### src/rtl/mdio_arb.sv
// mdio_arb: round-robin arbiter and sequencer that shares one MDIO bit-level
// driver between NUM_REQ requesters. One PHY register read or write is in
// flight at a time. The block returns the read data and ack status to the
// requester that issued the operation.
//
// Optional feature macro: MDIO_ARB_TIMEOUT_EN
//   When defined, a watchdog aborts an operation whose op_done has not arrived
//   TIMEOUT_CYC cycles after op_exec. The response then reports
//   rsp_timeout = 1, rsp_ack = 1 and rsp_rd_data = 16'hFFFF.
//   When undefined, WAIT exits only on op_done and rsp_timeout stays 0.
//
// Ports:
//   clk, rst_n        system clock; synchronous active-low reset
//   req_valid/rh_wl   per-requester request (1 = read) held until req_ready
//   req_addr          5 bits per requester, requester i at [5i+4:5i]
//   req_wr_data       16 bits per requester, requester i at [16i+15:16i]
//   req_ready         one-hot, one-cycle accept pulse
//   rsp_valid         one-hot, one-cycle completion pulse
//   rsp_rd_data/ack   read data and ack status (0 = acked), valid with rsp_valid
//   rsp_timeout       operation aborted by the watchdog, valid with rsp_valid
//   busy              high whenever the sequencer is not in IDLE
//   op_*              command to the MDIO driver; op_exec is a one-cycle start
//   op_done/rd_data/rd_ack  completion from the MDIO driver
module mdio_arb #(
  parameter int NUM_REQ     = 3,
  parameter int TIMEOUT_CYC = 262144
) (
  input  logic                  clk,
  input  logic                  rst_n,
  input  logic [NUM_REQ-1:0]    req_valid,
  input  logic [NUM_REQ-1:0]    req_rh_wl,
  input  logic [5*NUM_REQ-1:0]  req_addr,
  input  logic [16*NUM_REQ-1:0] req_wr_data,
  output logic [NUM_REQ-1:0]    req_ready,
  output logic [NUM_REQ-1:0]    rsp_valid,
  output logic [15:0]           rsp_rd_data,
  output logic                  rsp_ack,
  output logic                  rsp_timeout,
  output logic                  busy,
  output logic                  op_exec,
  output logic                  op_rh_wl,
  output logic [4:0]            op_addr,
  output logic [15:0]           op_wr_data,
  input  logic                  op_done,
  input  logic [15:0]           op_rd_data,
  input  logic                  op_rd_ack
);

  localparam int IW = (NUM_REQ > 2) ? $clog2(NUM_REQ) : 1;
  localparam logic [IW-1:0]      LAST_IDX = IW'(NUM_REQ - 1);
  localparam logic [IW-1:0]      ONE_IDX  = IW'(1);
  localparam logic [NUM_REQ-1:0] ONE_HOT0 = {{(NUM_REQ-1){1'b0}}, 1'b1};

  typedef enum logic [2:0] {
    IDLE  = 3'd0,
    GRANT = 3'd1,
    ISSUE = 3'd2,
    WAIT  = 3'd3,
    RESP  = 3'd4
  } state_t;

  state_t             state, state_nxt;
  logic [IW-1:0]      ptr, ptr_nxt;
  logic [IW-1:0]      win, win_nxt;
  logic [IW-1:0]      sel;
  logic               lat_rh_wl, lat_rh_wl_nxt;
  logic [4:0]         lat_addr, lat_addr_nxt;
  logic [15:0]        lat_wr_data, lat_wr_data_nxt;
  logic [NUM_REQ-1:0] req_ready_nxt, rsp_valid_nxt;
  logic [15:0]        rsp_rd_data_nxt;
  logic               rsp_ack_nxt, rsp_timeout_nxt, busy_nxt;
  logic               op_exec_nxt, op_rh_wl_nxt;
  logic [4:0]         op_addr_nxt;
  logic [15:0]        op_wr_data_nxt;
  logic [4:0]         addr_arr [NUM_REQ];
  logic [15:0]        wdat_arr [NUM_REQ];

`ifdef MDIO_ARB_TIMEOUT_EN
  localparam logic [19:0] WD_LAST = 20'(TIMEOUT_CYC - 1);
  logic [19:0] wd_cnt, wd_cnt_nxt;
`endif

  // First set bit at or above p, wrapping; the k = 0 candidate is checked
  // last so it overrides any later-in-rotation match.
  function automatic logic [IW-1:0] rr_pick(input logic [NUM_REQ-1:0] v,
                                            input logic [IW-1:0] p);
    logic [IW-1:0] idx;
    logic [IW-1:0] pick;
    pick = p;
    for (int k = NUM_REQ - 1; k >= 0; k--) begin
      if (int'(p) + k >= NUM_REQ) idx = IW'(int'(p) + k - NUM_REQ);
      else                        idx = IW'(int'(p) + k);
      if (v[idx]) pick = idx;
    end
    return pick;
  endfunction

  genvar g;
  for (g = 0; g < NUM_REQ; g++) begin : g_unpack
    assign addr_arr[g] = req_addr[5*g +: 5];
    assign wdat_arr[g] = req_wr_data[16*g +: 16];
  end

  assign sel = rr_pick(req_valid, ptr);

  // Next-state and next-output logic for the sequencer.
  always_comb begin
    state_nxt       = state;
    ptr_nxt         = ptr;
    win_nxt         = win;
    lat_rh_wl_nxt   = lat_rh_wl;
    lat_addr_nxt    = lat_addr;
    lat_wr_data_nxt = lat_wr_data;
    req_ready_nxt   = {NUM_REQ{1'b0}};
    rsp_valid_nxt   = {NUM_REQ{1'b0}};
    rsp_rd_data_nxt = rsp_rd_data;
    rsp_ack_nxt     = rsp_ack;
    rsp_timeout_nxt = rsp_timeout;
    op_exec_nxt     = 1'b0;
    op_rh_wl_nxt    = op_rh_wl;
    op_addr_nxt     = op_addr;
    op_wr_data_nxt  = op_wr_data;
`ifdef MDIO_ARB_TIMEOUT_EN
    wd_cnt_nxt      = wd_cnt;
`endif
    case (state)
      IDLE: begin
        if (|req_valid) begin
          win_nxt         = sel;
          req_ready_nxt   = ONE_HOT0 << sel;
          lat_rh_wl_nxt   = req_rh_wl[sel];
          lat_addr_nxt    = addr_arr[sel];
          lat_wr_data_nxt = wdat_arr[sel];
          state_nxt       = GRANT;
        end else begin
          state_nxt = IDLE;
        end
      end
      GRANT: begin
        op_rh_wl_nxt   = lat_rh_wl;
        op_addr_nxt    = lat_addr;
        op_wr_data_nxt = lat_wr_data;
        state_nxt      = ISSUE;
      end
      ISSUE: begin
        op_exec_nxt = 1'b1;
`ifdef MDIO_ARB_TIMEOUT_EN
        wd_cnt_nxt  = 20'd0;
`endif
        state_nxt   = WAIT;
      end
      WAIT: begin
        // op_done has priority over a coincident watchdog terminal count.
        if (op_done) begin
          rsp_rd_data_nxt = op_rd_data;
          rsp_ack_nxt     = op_rd_ack;
          rsp_timeout_nxt = 1'b0;
          rsp_valid_nxt   = ONE_HOT0 << win;
          state_nxt       = RESP;
        end
`ifdef MDIO_ARB_TIMEOUT_EN
        else if (wd_cnt == WD_LAST) begin
          rsp_rd_data_nxt = 16'hFFFF;
          rsp_ack_nxt     = 1'b1;
          rsp_timeout_nxt = 1'b1;
          rsp_valid_nxt   = ONE_HOT0 << win;
          state_nxt       = RESP;
        end else begin
          wd_cnt_nxt = wd_cnt + 20'd1;
        end
`else
        else begin
          state_nxt = WAIT;
        end
`endif
      end
      RESP: begin
        // rsp_valid is already high this cycle; advance the rotation.
        ptr_nxt   = (win == LAST_IDX) ? {IW{1'b0}} : win + ONE_IDX;
        state_nxt = IDLE;
      end
      default: begin
        state_nxt = IDLE;
      end
    endcase
    busy_nxt = (state_nxt != IDLE);
  end

  // State and registered outputs; reset abandons any operation in flight.
  always_ff @(posedge clk) begin
    if (!rst_n) begin
      state       <= IDLE;
      ptr         <= {IW{1'b0}};
      win         <= {IW{1'b0}};
      lat_rh_wl   <= 1'b0;
      lat_addr    <= 5'd0;
      lat_wr_data <= 16'd0;
      req_ready   <= {NUM_REQ{1'b0}};
      rsp_valid   <= {NUM_REQ{1'b0}};
      rsp_rd_data <= 16'd0;
      rsp_ack     <= 1'b0;
      rsp_timeout <= 1'b0;
      busy        <= 1'b0;
      op_exec     <= 1'b0;
      op_rh_wl    <= 1'b0;
      op_addr     <= 5'd0;
      op_wr_data  <= 16'd0;
`ifdef MDIO_ARB_TIMEOUT_EN
      wd_cnt      <= 20'd0;
`endif
    end else begin
      state       <= state_nxt;
      ptr         <= ptr_nxt;
      win         <= win_nxt;
      lat_rh_wl   <= lat_rh_wl_nxt;
      lat_addr    <= lat_addr_nxt;
      lat_wr_data <= lat_wr_data_nxt;
      req_ready   <= req_ready_nxt;
      rsp_valid   <= rsp_valid_nxt;
      rsp_rd_data <= rsp_rd_data_nxt;
      rsp_ack     <= rsp_ack_nxt;
      rsp_timeout <= rsp_timeout_nxt;
      busy        <= busy_nxt;
      op_exec     <= op_exec_nxt;
      op_rh_wl    <= op_rh_wl_nxt;
      op_addr     <= op_addr_nxt;
      op_wr_data  <= op_wr_data_nxt;
`ifdef MDIO_ARB_TIMEOUT_EN
      wd_cnt      <= wd_cnt_nxt;
`endif
    end
  end

endmodule

### config.mk
export PLATFORM = asap7
export DESIGN_NAME = mdio_arb
export DESIGN_NICKNAME = d
export VERILOG_FILES = /design/src/rtl/mdio_arb.sv
export SDC_FILE = /design/constraint.sdc
export NUM_CORES = 1
export LEC_CHECK = 0
export ABC_AREA = 1
export BUFFER_PORTS_ARGS = -buffer_cell BUFx3_ASAP7_75t_R
export CAP_MARGIN = 15
export CORE_UTILIZATION = 50
export CORNER = WC
export DETAILED_ROUTE_END_ITERATION = 8
export GPL_TIMING_DRIVEN = 0
export HOLD_SLACK_MARGIN = 10.0
export PLACE_DENSITY = 0.75
export SYNTH_ARGS = -nofsm -noshare
export SYNTH_HDL_FRONTEND = slang
export SYNTH_SLANG_ARGS = --single-unit
### constraint.sdc
# times in ps, capacitances in fF
create_clock -name clk -period 1450 [get_ports clk]
set_clock_uncertainty 15 [all_clocks]
set_input_delay 145 -clock clk [delete_from_list [all_inputs] [get_ports clk]]
set_output_delay 145 -clock clk [all_outputs]
set_load 3 [all_outputs]
Word-level counts from Yosys, hierarchy flattened
Index checks and enable logic that the tools add are counted.
{"block": "totals", "register_bits": 76, "output_inout_bits": 48, "wordCells": 69}
{"block": "classes", "shifts": 2, "magnitude_cmp": 8, "n_reduce_logical": 7, "bitwise_logic": 1, "mux": 25, "n_addsub": 6, "eq_ne": 5}
{"operator": "$bmux W16 S2", "n": 1}
{"operator": "$mux W16", "n": 2}
{"operator": "$mux W2", "n": 7}
{"operator": "$lt A2 B3 Y1 const B", "n": 4}
{"operator": "$pmux W3 S4", "n": 1}
{"operator": "$bmux W5 S2", "n": 1}
{"operator": "$mux W5", "n": 2}
{"operator": "$bmux W1 S2", "n": 4}
{"operator": "$eq A3 B2 Y1 const B", "n": 2}
{"operator": "$ge A3 B2 Y1 const B", "n": 2}
{"operator": "$mux W1", "n": 6}
{"operator": "$reduce_and A3 Y1", "n": 2}
{"operator": "$shl A1 B2 Y3 const A", "n": 2}
{"operator": "$reduce_and A2 Y1", "n": 2}
{"operator": "$sub A2 B1 Y2 const B", "n": 2}
{"operator": "$add A2 B1 Y3 const B", "n": 1}
{"operator": "$add A2 B2 Y3 const B", "n": 1}
{"operator": "$eq A3 B1 Y1 const B", "n": 1}
{"operator": "$eq A3 B3 Y1 const B", "n": 1}
{"operator": "$ge A3 B3 Y1 const B", "n": 1}
{"operator": "$logic_not A3 Y1", "n": 1}
{"operator": "$mux W3", "n": 1}
{"operator": "$not A2 Y3", "n": 1}
{"operator": "$reduce_bool A3 Y1", "n": 1}
{"operator": "other kinds (5)", "n": 5}

Longest topological paths before layout
Gate-level depths: netlist of run 1.
{"block": "depth", "word_depth": 12, "mapped_depth": 11}

Least setup slack after synthesis of run 1
OpenSTA, ideal clock, no wires.
{"block": "synth_timing", "path_type": "reg-to-reg", "startpoint": "register ptr[0]", "endpoint": "register lat_wr_data[2]", "stages_incl_launch_ff": 10, "path_slack_ps": 966.4, "t_arrival_ps": 438.6, "setup_ps": 30.0, "path_cell_list": "DFFHQNx1 INVx4 NOR2x2 NAND2x1 AND3x1 NAND2x1 AOI21x1 BUFx6f AOI21x1 AOI21x1"}
{"block": "synth_via", "elab_chain_len": 12, "elab_cells_between_ends": 24}
{"element": "start: declaration", "line_no": "63", "source": "logic [IW-1:0] ptr, ptr_nxt;"}
{"element": "start signal: assignment", "line_no": "193", "source": "ptr <= {IW{1'b0}};"}
{"element": "start signal: assignment", "line_no": "213", "source": "ptr <= ptr_nxt;"}
{"element": "$add A2 B2 Y3", "line_no": "91, 92"}
{"element": "$ge A3 B2 Y1 or $sub A2 B1 Y2 (tied branches)", "line_no": "91", "source": "if (int'(p) + k >= NUM_REQ) idx = IW'(int'(p) + k - NUM_REQ);"}
{"element": "$mux W2", "line_no": "91"}
{"element": "$bmux W1 S2", "line_no": "93", "source": "if (v[idx]) pick = idx;"}
{"element": "$mux W1 (not written as such)", "line_no": "93"}
{"element": "$mux W2 (2 in a row)", "line_no": "93"}
{"element": "$mux W2 (*)", "line_no": "93"}
{"element": "$not A2 Y3 (not written as such) (*)", "line_no": "133", "source": "lat_wr_data_nxt = wdat_arr[sel];"}
{"element": "$bmux W16 S2 (*)", "line_no": "133"}
{"element": "$mux W16 (not written as such) (*) (2 in a row)", "line_no": "133"}
{"element": "end signal: assignment", "line_no": "217", "source": "lat_wr_data <= lat_wr_data_nxt;"}
{"element": "end: declaration", "line_no": "68", "source": "logic [15:0] lat_wr_data, lat_wr_data_nxt;"}
Mark *: on every way between the ends. The rest lies on a longest branch, timed or not. The select of a mux whose other input is x is not followed.
A chain may end at the register's enable or synchronous reset.

Worst setup path in the final report of run 1
{"block": "layout_timing", "startpoint": "register ptr[0]", "endpoint": "register lat_wr_data[1]"}
Same word-level chain as after synthesis.

==> key figures, run 1 <==
Synth
  • Synth Instances: 558
  • Syn Std Cell Area: ~63 um2
  • Async set-or-reset flop fraction in the synthesized netlist: 0%
  • Synth top area share: about a third
  • Syn avg cell area: between 0.1 and 0.15 um2
  • Synth cell types: 29
  • Top FF cell, synth: DFFHQNx1
  • Synth Warn #: 1
  • Synth top area cells: DFFHQNx1, AOI21x1, INVx1, NOR2x1, OA21x2
  • Seq cells post-synth: 76
  • Register area share after synthesis: 34.9%
  • Yosys top cell by area: DFFHQNx1
  • Mapped Nets: 647

Detailed routing
  • Wire per inst: 1.61 um
  • Drt via density: 6.01
  • # DRC: 0
  • WL M2: 511 um
  • Vias: 4750
  • Final ANT Viol Nets: 0
  • Starting DRC count in detailed routing: 64
  • Post-Route WL: 1270 um
  • DR top layer: M5
  • TritonRoute pass-1 iters: 4
  • Routed M3 length: approximately 560 um
  • M4 Wirelength: ~120 um

Finish
  • Share of layout cells above drive strength 1: 40.2%
  • N_diodes: 0
  • Nets: 793
  • Synth-to-layout area growth: 25.4%

STA
  • Slew Viols, Final: 0
  • RSZ-0062 raised after global routing: false
  • Final Setup Violations: 0
  • Slew at the pin closest to its max-slew limit: 154 ps
  • FMAX: roughly 1900 MHz
  • Final hold vios: 0
  • Final min period: 521 ps
  • Setup TNS: 0 ps
  • Tcrit/Tclk final: between 30% and 40%
  • Hold_ws: 68.6 ps
  • Worst rel slew slack: 51.7%

Critical path
  • Setup crit end kind: flop
  • Critical path peak fanout: 10
  • Crit path buffers/inverters: 2
  • Startpoint types: flop
  • CP delay by family, top: flip-flops
  • CP Data Required Time: 1505 ps
  • Slowest Stage Delay on Critical Path: approximately 130 ps
  • R2R cell count: 9
  • Critical path arrival: 576 ps
  • CP dominant cell by count: AOI21x1
  • Reg2reg end: lat_wr_data[1]
  • CP Cell Sequence: INVx4 > NOR2x2 > NAND2x1 > AND3x1 > NAND2x1 > AOI21x1 > BUFx6f > AOI21x1 > AOI21x1
  • R2r setup slk: 929 ps
  • Setup crit start: ptr[0]
  • R2R Path Start: ptr[0]
  • Kind of critical path: flop to flop
  • CP max stage cell: DFFHQNx1

Clock network
  • Clock Latency Late Sink: 92 ps
  • CTS buffer count: 9
  • Max Root-Sink Buffers: 2
  • TritonCTS Sinks: 76
  • Root buffer cell: BUFx4
  • CTS tree: done
  • Post-CTS Setup Inserts: 0
  • # resized after CTS: 0
  • H-tree levels: 3
  • CTS Hold Bufs: 0
  • Reg clk slew, reported paths: 36 ps

Die
  • Die Span X: around 13 um
  • Io pins: roughly 140
  • Die area: 176 um2
  • FP Rows: just over 40
  • Initial Utilization: 51.0%
  • Core area: about 120 um2
  • Die H: 13.3 um

Hold path
  • Hold Path Stages: 2
  • HP Start: op_rd_data[5]
  • Min-delay worst type: primary input to flop
  • WHS Endpoint: rsp_rd_data[5]

Outcome
  • Run status: finished clean

Job
  • Max-cap viol count: 0

Global route
  • Largest net degree at the start of global routing: 13
  • Number of global-route vias before repair: 4702
  • First-pass GRT wire length: 2130 um
  • All-Layer GR Usage: ~9.2%
  • GRT overflow: 0

Place
  • Gpl congestion: 0.552
  • PortBufs: 135
  • Dpl hpwl: between 1000 and 1500 um

Pwr
  • Leakage power: 1060 nW
  • Pwr dens: 2260 nW/um2
  • Worst vdd ir: 1.48 mV
registers in the layout, indices dropped and copies added (netlist names), 2 cells and up:
| name | count |
|---|---|
| req_ready | 3 |
| op_wr_data | 16 |
| state | 3 |
| lat_addr | 5 |
| rsp_rd_data | 16 |
| rsp_valid | 3 |
| op_addr | 5 |
| win | 2 |
| lat_wr_data | 16 |
| ptr | 2 |
report_power, final:
part	internal [mW]	leakage (nW)	switching (mW)
clock	0.0180	33.5	0.0167
sequential	0.0666	205	0.00506
combinational	0.0339	823	0.0382
total	0.119	1060	0.0600
through the flow:
stage	area, um2	instances	utilization, %	setup WS, ps	total power [mW]
6_report	79.6	791	64.0	929	0.180
5_1_grt	79.6	791	64.0	911	0.186
4_1_cts	79.6	791	64.0	928	0.181
3_5_place_dp	77.7	775	62.5	928	0.147
3_3_place_gp	77.7	775	62.5	933	0.147
2_1_floorplan	63.5	558	-	966	0.129
placed cells by master, fill, tap and decap left out, drive strengths merged:
master  synthesis  routed
AND2            3       3
AND3           12      12
AND4            1       1
AO21           27      27
AO22            1       1
AOI21          69      69
AOI22           1       1
BUF            58     207
DFFHQN         76      76
INV           132     134
NAND2          33      33
NAND3           2       2
NOR2           49      49
NOR3            2       2
OA21           39      39
OA211          24      24
OAI21          26      26
OR3             1       1
TIELO           1       1
XNOR2           1       1
synth_stat cells, types with 2 or more instances:
cell	n
OA211x2	24
OAI21x1	26
NAND3x1	2
NOR2x2	2
DFFHQNx1	76
BUFx3	4
AO21x1	27
NOR3x1	2
INVx1	129
NOR2x1	47
AND3x1	10
AOI21x1	69
BUFx6f	2
BUFx2	49
BUFx12f	3
NAND2x1	31
AND3x2	2
NAND2x2	2
OA21x2	39
AND2x2	3
worst max-delay path by stage:
| stage | cells past startpoint | endpoint |
|---|---|---|
| floorplan | 9 | lat_wr_data[2] |
| global placement | 8 | lat_wr_data[7] |
| detailed placement | 8 | lat_wr_data[8] |
| CTS | 9 | lat_addr[0] |
| global route | 9 | lat_wr_data[1] |
| finish | 9 | lat_wr_data[1] |
logic make-up (layout without fill, tap and decap cells):
logic type      after synthesis  after routing  synth area share, %
xor+xnor                      1              1                0.276
compound gates              187            187                 32.3
buf+inv                     190            341                 17.3
simple gates                103            103                 15.1
flops                        76             76                 34.9
other cells                   1              1               0.0689
final cells by class:
type                    count  area [um2]
inverters                 132        5.98
plain buffers              58        5.00
well taps                  82        2.39
repair buffers            135        11.8
clock buffers              14        1.78
fillers                   706        44.8
tie cells                   1      0.0437
clock inverters             2       0.146
flip-flops and latches     76        22.2
multi-input cells         291        30.3
routing by layer:
| metal | GRT usage [%] | vias up |
|---|---|---|
| M1 | - | 2007 |
| M2 | 20.5 | 2379 |
| M3 | 17.3 | 292 |
| M4 | 3.19 | 72 |
| M5 | 4.50 | 0 |
| M6 | 0 | 0 |
| M7 | 0 | - |
(Power assumes the default switching activity.)
==> run 2, diff against run 1 <==
--- a/config.mk
+++ b/config.mk
@@ -8,12 +8,12 @@
 export ABC_AREA = 1
 export BUFFER_PORTS_ARGS = -buffer_cell BUFx3_ASAP7_75t_R
 export CAP_MARGIN = 15
-export CORE_UTILIZATION = 50
+export CORE_UTILIZATION = 49
 export CORNER = WC
 export DETAILED_ROUTE_END_ITERATION = 8
 export GPL_TIMING_DRIVEN = 0
 export HOLD_SLACK_MARGIN = 10.0
-export PLACE_DENSITY = 0.75
+export PLACE_DENSITY = 0.77
 export SYNTH_ARGS = -nofsm -noshare
 export SYNTH_HDL_FRONTEND = slang
 export SYNTH_SLANG_ARGS = --single-unit
==> constraint.sdc (replaced) <==
# times in ps, capacitances in fF
create_clock -name clk -period 420 [get_ports clk]
set_clock_uncertainty 15 [all_clocks]
set_input_delay 42 -clock clk [delete_from_list [all_inputs] [get_ports clk]]
set_output_delay 42 -clock clk [all_outputs]
set_load 3 [all_outputs]
==> run 2 against run 1 <==
  * The run now ends with negative setup slack unresolved
  * Sequential share of layout area down 3.6 points
  * Count of clock-buffer cells in the layout grew 2
  * Final cell count grew 16%
  * Worst hold slack got worse by 57 ps
  * Sequential power grew to 3.4 times the previous value
  * Sequential cell count unchanged
  * Cell area increased by 15%
  * Setup slack worse by 970 ps
  * Routed wire length increased by 20%
==> key figures, run 2 (synthesis results as in run 1) <==
Finish
  • Final instance count without filler cells: 916
  • Synth-to-layout area growth: 44.0%
  • Nets: about 920
  • Core Util, Final: 72.8%
  • Share of layout cells above drive strength 1: approximately half
  • Biggest regs: lat_wr_data x16, op_wr_data x16, rsp_rd_data x16
  • Leading cell types in the layout, fill and taps excluded: BUFx2, BUFx3, INVx1
  • Most common cell after layout, fill and taps aside: BUFx2
  • Final Cell Area: ~91 um2
  • N_diodes: 0

Die
  • Initial Utilization: 50.5%
  • Die Span X: about 13 um
  • Die H: 13.4 um
  • FP Rows: 41
  • Io pins: 137
  • Die area: 179 um2
  • Core area: 126 um2

Hold path
  • Min-delay worst type: primary input to flop

Critical path
  • Critical path peak fanout: 8
  • Setup crit start: ptr[1]
  • Setup crit end kind: flop
  • R2R Path Start: ptr[1]
  • CP Cell Sequence: BUFx12 > BUFx12f > NOR2x2 > NAND2x2 > AND3x1 > NAND2x1 > AOI21x1 > BUFx6f > INVx8 > BUFx12f > OAI21x1 > AOI21x1
  • R2r setup slk: -40 ps
  • CP Data Required Time: 475 ps
  • CP delay by family, top: buffers and inverters
  • Critical Path Sink: lat_addr[0]
  • Kind of critical path: flop to flop
  • R2R cell count: 12
  • Critical path arrival: 515 ps
  • Startpoint types: flop
  • CP max stage cell: DFFHQNx1
  • WP depth: 12
  • Slowest Stage Delay on Critical Path: approximately 84 ps
  • Reg2reg end: lat_addr[0]
  • Crit path buffers/inverters: 5

Place
  • Dpl hpwl: 1090 um
  • Cell count after placement: 775
  • Placed Area: 78.0 um2
  • Gpl congestion: about 0.56
  • PortBufs: between 100 and 150
  • Pre-CTS setup slack: -95.3 ps

STA
  • RSZ-0062 raised after global routing: true
  • Worst rel slew slack: between 60% and 70%
  • Slew at the pin closest to its max-slew limit: around 110 ps
  • Setup TNS: -868 ps
  • Slew Viols, Final: 0
  • FMAX: ~2200 MHz
  • Final Setup Violations: 27
  • Setup ws final: -40.3 ps
  • Final min period: 460 ps
  • Tcrit/Tclk final: 110%
  • Final hold vios: 0

Clock network
  • TritonCTS Sinks: 76
  • CTS tree: done
  • H-tree levels: 3
  • CTS buffer count: 9
  • Reg clk slew, reported paths: 34 ps
  • Root buffer cell: BUFx4
  • Max Root-Sink Buffers: 2
  • Clock Latency Late Sink: between 90 and 100 ps

Global route
  • Number of global-route vias before repair: 5392
  • GRT overflow: 0
  • Largest net degree at the start of global routing: 12
  • First-pass GRT wire length: 2510 um
  • All-Layer GR Usage: 10.9%

Detailed routing
  • Drt via density: roughly 5.9
  • # DRC: 0
  • Post-Route WL: 1530 um
  • Wire per inst: 1.67 um
  • Final ANT Viol Nets: 0
  • Starting DRC count in detailed routing: 55
  • TritonRoute pass-1 iters: 4
  • Vias: 5381

Pwr
  • Switch share: 33.4%
  • Sequential Power Share: 38.8%
  • Clock power share: 17.3%
  • Sw power: 214 uW
  • Comb pwr share: 44.0%
  • Pwr dens: 7010 nW/um2
  • Worst vdd ir: roughly 2.8 mV
  • P_int: 425 uW
  • Leakage power: about 1300 nW

Outcome
  • Failing checks: negative setup slack
  • Run status: finished with violations

Job
  • Max-cap viol count: 0
## run 2: power groups by stage
stage,Clock [mW],Combinational [mW],Sequential (mW)
after floorplan,0,0.192,0.252
after global placement,0,0.250,0.255
after detailed placement,0,0.253,0.255
after CTS,0.112,0.278,0.248
after global routing,0.117,0.296,0.250
final,0.110,0.282,0.248
## run 2: timing repair
| item | CTS | global route |
|---|---|---|
| gates resized for setup | 44 | 11 |
| hold endpoints to repair | 41 | 0 |
| hold buffers | 101 | 0 |
| pin swaps | 13 | 4 |
| cloned | 4 | 1 |
| endpoints found under the setup margin | 37 | 47 |
| setup buffers | 17 | 2 |
## run 2: how the worst min path moves through the flow
stage / startpoint / to / slack (ps) / cells after the start
after detailed placement: op_rd_data[6] / rsp_rd_data[6] / 68 / 2
final: rst_n / lat_wr_data[15] / 12 / 4
after global routing: rst_n / lat_wr_data[15] / 11 / 4
after CTS: rst_n / lat_wr_data[15] / 11 / 4
after floorplan: op_rd_ack / rsp_ack / 44 / 1
after global placement: op_rd_data[12] / rsp_rd_data[12] / 68 / 2
## run 2: layer usage
metal	part of all wire, %	global-route usage [%]	wire length (um)	vias up
M7	0	0	0	-
M6	0	0	0	0
M2	37	23.7	559	2723
M3	48	22.1	734	326
M5	5.0	4.33	76	0
M1	-	-	-	2257
M4	11	3.32	162	75
## run 2: through the flow
stage / hold slack (ps) / total power, mW
global route: 10.8 / 0.663
global placement: 67.8 / 0.505
finish: 11.7 / 0.641
detailed placement: 67.6 / 0.509
floorplan: 44.1 / 0.444
CTS: 10.7 / 0.638
## run 2: layout make-up
class                           count  area, um2
Fill cell                         551       34.1
Multi-Input combinational cell    291       30.8
Timing Repair Buffer              260       22.2
Sequential cell                    76       22.2
Inverter                          132       6.04
Buffer                             58       6.01
Tap cell                           82       2.39
Clock buffer                       16       1.74
Tie cell                            1     0.0437
## run 2: worst reg2reg max path: stages (launching register included)
cell,delay [ps]
DFFHQNx1,84
BUFx12,49
BUFx12f,31
NOR2x2,32
NAND2x2,22
AND3x1,30
NAND2x1,24
AOI21x1,20
BUFx6f,37
INVx8,24
BUFx12f,32
OAI21x1,19
AOI21x1,21
==> run 3, diff against run 2 <==
--- a/config.mk
+++ b/config.mk
@@ -8,6 +8,7 @@
 export ABC_AREA = 1
 export BUFFER_PORTS_ARGS = -buffer_cell BUFx3_ASAP7_75t_R
 export CAP_MARGIN = 15
+export CORE_MARGIN = 0.75
 export CORE_UTILIZATION = 49
 export CORNER = WC
 export DETAILED_ROUTE_END_ITERATION = 8
==> run 3 against run 2 <==
  * The run still ends with negative setup slack unresolved
  * Sequential share of layout area is 0.34 points higher
  * Via count up 0.52%
  * Critical path depth shrank 1
  * Worst hold slack worse by 1.3 ps
  * Non-clock buffer count is the same
  * Clock power up 5%
  * Setup slack gained 4.6 ps
  * Count of clock-buffer cells in the layout fell by 2
  * Routed wire length fell by 4.6%
  * Maximum frequency up 1.0%
  * Global-route usage is 0.26 points higher
  * Critical endpoint is now lat_wr_data[7]
  * Largest power group unchanged
==> key figures, run 3 (synthesis results as in run 1) <==
Global route
  • Largest net degree at the start of global routing: 20
  • GRT overflow: 0
  • Number of global-route vias before repair: 5333
  • First-pass GRT wire length: 2380 um
  • All-Layer GR Usage: between 10% and 20%

Clock network
  • TritonCTS Sinks: 76
  • H-tree levels: 3
  • Clock Latency Late Sink: 92 ps
  • Max Root-Sink Buffers: 2
  • CTS tree: done
  • Root buffer cell: BUFx4
  • CTS buffer count: 9
  • Reg clk slew, reported paths: ~37 ps

Finish
  • Final instance count without filler cells: 916
  • Most common cell after layout, fill and taps aside: BUFx2
  • Share of layout cells above drive strength 1: 49.6%
  • Final Cell Area: 90.1 um2
  • N_diodes: 0
  • Area of the multi-input gates: 30.4 um2
  • Leading cell types in the layout, fill and taps excluded: BUFx2, BUFx3, INVx1
  • Core Util, Final: between 70 and 80%
  • Register Area: about 22 um2
  • Biggest regs: lat_wr_data x16, op_wr_data x16, rsp_rd_data x16
  • FILL cells: between 600 and 700
  • Nets: between 900 and 1k
  • Synth-to-layout area growth: 42.1%

Place
  • Placed Area: 78.0 um2
  • Cell count after placement: 775
  • Pre-CTS setup slack: -91.5 ps
  • Dpl hpwl: 1070 um
  • Gpl congestion: 0.557
  • PortBufs: 135

STA
  • Final hold vios: 0
  • Setup ws final: -35.7 ps
  • FMAX: about 2200 MHz
  • Tcrit/Tclk final: 108%
  • Worst rel slew slack: 69.7%
  • Slew at the pin closest to its max-slew limit: a little under 100 ps
  • Setup TNS: -743 ps
  • Slew Viols, Final: 0
  • Final Setup Violations: 26
  • Final min period: 456 ps
  • RSZ-0062 raised after global routing: true

Critical path
  • Critical path arrival: 511 ps
  • Startpoint types: flop
  • Critical path peak fanout: 7
  • Critical Path Sink: lat_wr_data[7]
  • R2R cell count: 11
  • Setup crit end kind: flop
  • Setup crit start: ptr[0]
  • R2r setup slk: -36 ps
  • Kind of critical path: flop to flop
  • Reg2reg end: lat_wr_data[7]
  • R2R Path Start: ptr[0]
  • CP Data Required Time: 475 ps

Detailed routing
  • TritonRoute pass-1 iters: 4
  • Drt via density: a little under 6
  • Post-Route WL: 1460 um
  • Vias: around 5.4k
  • Starting DRC count in detailed routing: 92
  • Wire per inst: ~1.6 um
  • Final ANT Viol Nets: 0
  • # DRC: 0

Die
  • Die area: 166 um2
  • Die Span X: 12.9 um
  • FP Rows: 41
  • Io pins: 137
  • Die H: about 13 um
  • Core area: around 130 um2
  • Initial Utilization: around half

Hold path
  • Min-delay worst type: primary input to flop

Pwr
  • Pwr dens: 7090 nW/um2
  • Worst vdd ir: approximately 2.6 mV
  • Leakage power: 1230 nW

Job
  • Max-cap viol count: 0

Outcome
  • Run status: finished with violations
  • Failing checks: negative setup slack
run 3: changes by cell type in the layout (fill, tap and decap cells not counted), sizes merged:
cell  change
BUF       -2
INV       +2
run 3: what timing repair did:
item                                   4_1_cts  5_1_grt
endpoints found under the hold margin       41        3
pin swaps                                    5        8
gates resized for setup                     24        7
hold buffers                               104        3
gates cloned                                 2        0
setup endpoints to repair                   49       46
setup buffers                               14        3
run 3: layer usage:
layer  vias to the layer above  track usage (%)  wire length [um]
M1                        2257                -                 -
M2                        2725             23.5               537
M3                         351             24.2               732
M4                          76             3.04               137
M5                           0             3.38                53
M6                           0                0                 0
M7                           -                0                 0
run 3: worst max-delay path, stage by stage, from the launching register on:
cell and delay (ps):
DFFHQNx2 123, BUFx6f 42, NOR2x2 24, NAND2x2 21
BUFx2 38, NAND2x1 21, AOI21x1 18, BUFx6f 36
INVx8 21, BUFx12f 31, OAI21x1 18, AOI21x1 20
run 3: through the flow:
| step | hold WS (ps) | power, mW |
|---|---|---|
| after floorplan | 44.1 | 0.444 |
| after global placement | 67.6 | 0.505 |
| after detailed placement | 67.7 | 0.509 |
| after CTS | 10.0 | 0.638 |
| after global routing | 10.2 | 0.661 |
| final | 10.5 | 0.639 |
run 3: worst min-delay path by stage:
stage / start / end / slack (ps) / depth (start not counted)
2_1_floorplan: op_rd_ack / rsp_ack / 44 / 1
5_1_grt: req_wr_data[25] / lat_wr_data[9] / 10 / 6
3_5_place_dp: op_rd_data[15] / rsp_rd_data[15] / 68 / 2
4_1_cts: req_wr_data[26] / lat_wr_data[10] / 10 / 6
6_report: req_wr_data[29] / lat_wr_data[13] / 10 / 6
3_3_place_gp: op_rd_data[9] / rsp_rd_data[9] / 68 / 2
run 3: area by class of cell:
cell class | count | area share (%)
flip-flops and latches | 76 | 24.6
repair buffers | 261 | 24.1
clock inverters | 2 | 0.162
clock buffers | 14 | 1.86
plain buffers | 57 | 6.10
well taps | 82 | 2.65
multi-input cells | 291 | 33.8
tie cells | 1 | 0.0485
inverters | 132 | 6.70
run 3: where the power goes:
| group | switching, mW | total [mW] | internal [mW] | leakage, nW |
|---|---|---|---|---|
| sequential | 0.0180 | 0.248 | 0.230 | 206 |
| clock | 0.0577 | 0.115 | 0.0573 | 31.1 |
| combinational | 0.140 | 0.276 | 0.135 | 993 |
| total | 0.216 | 0.639 | 0.422 | 1230 |
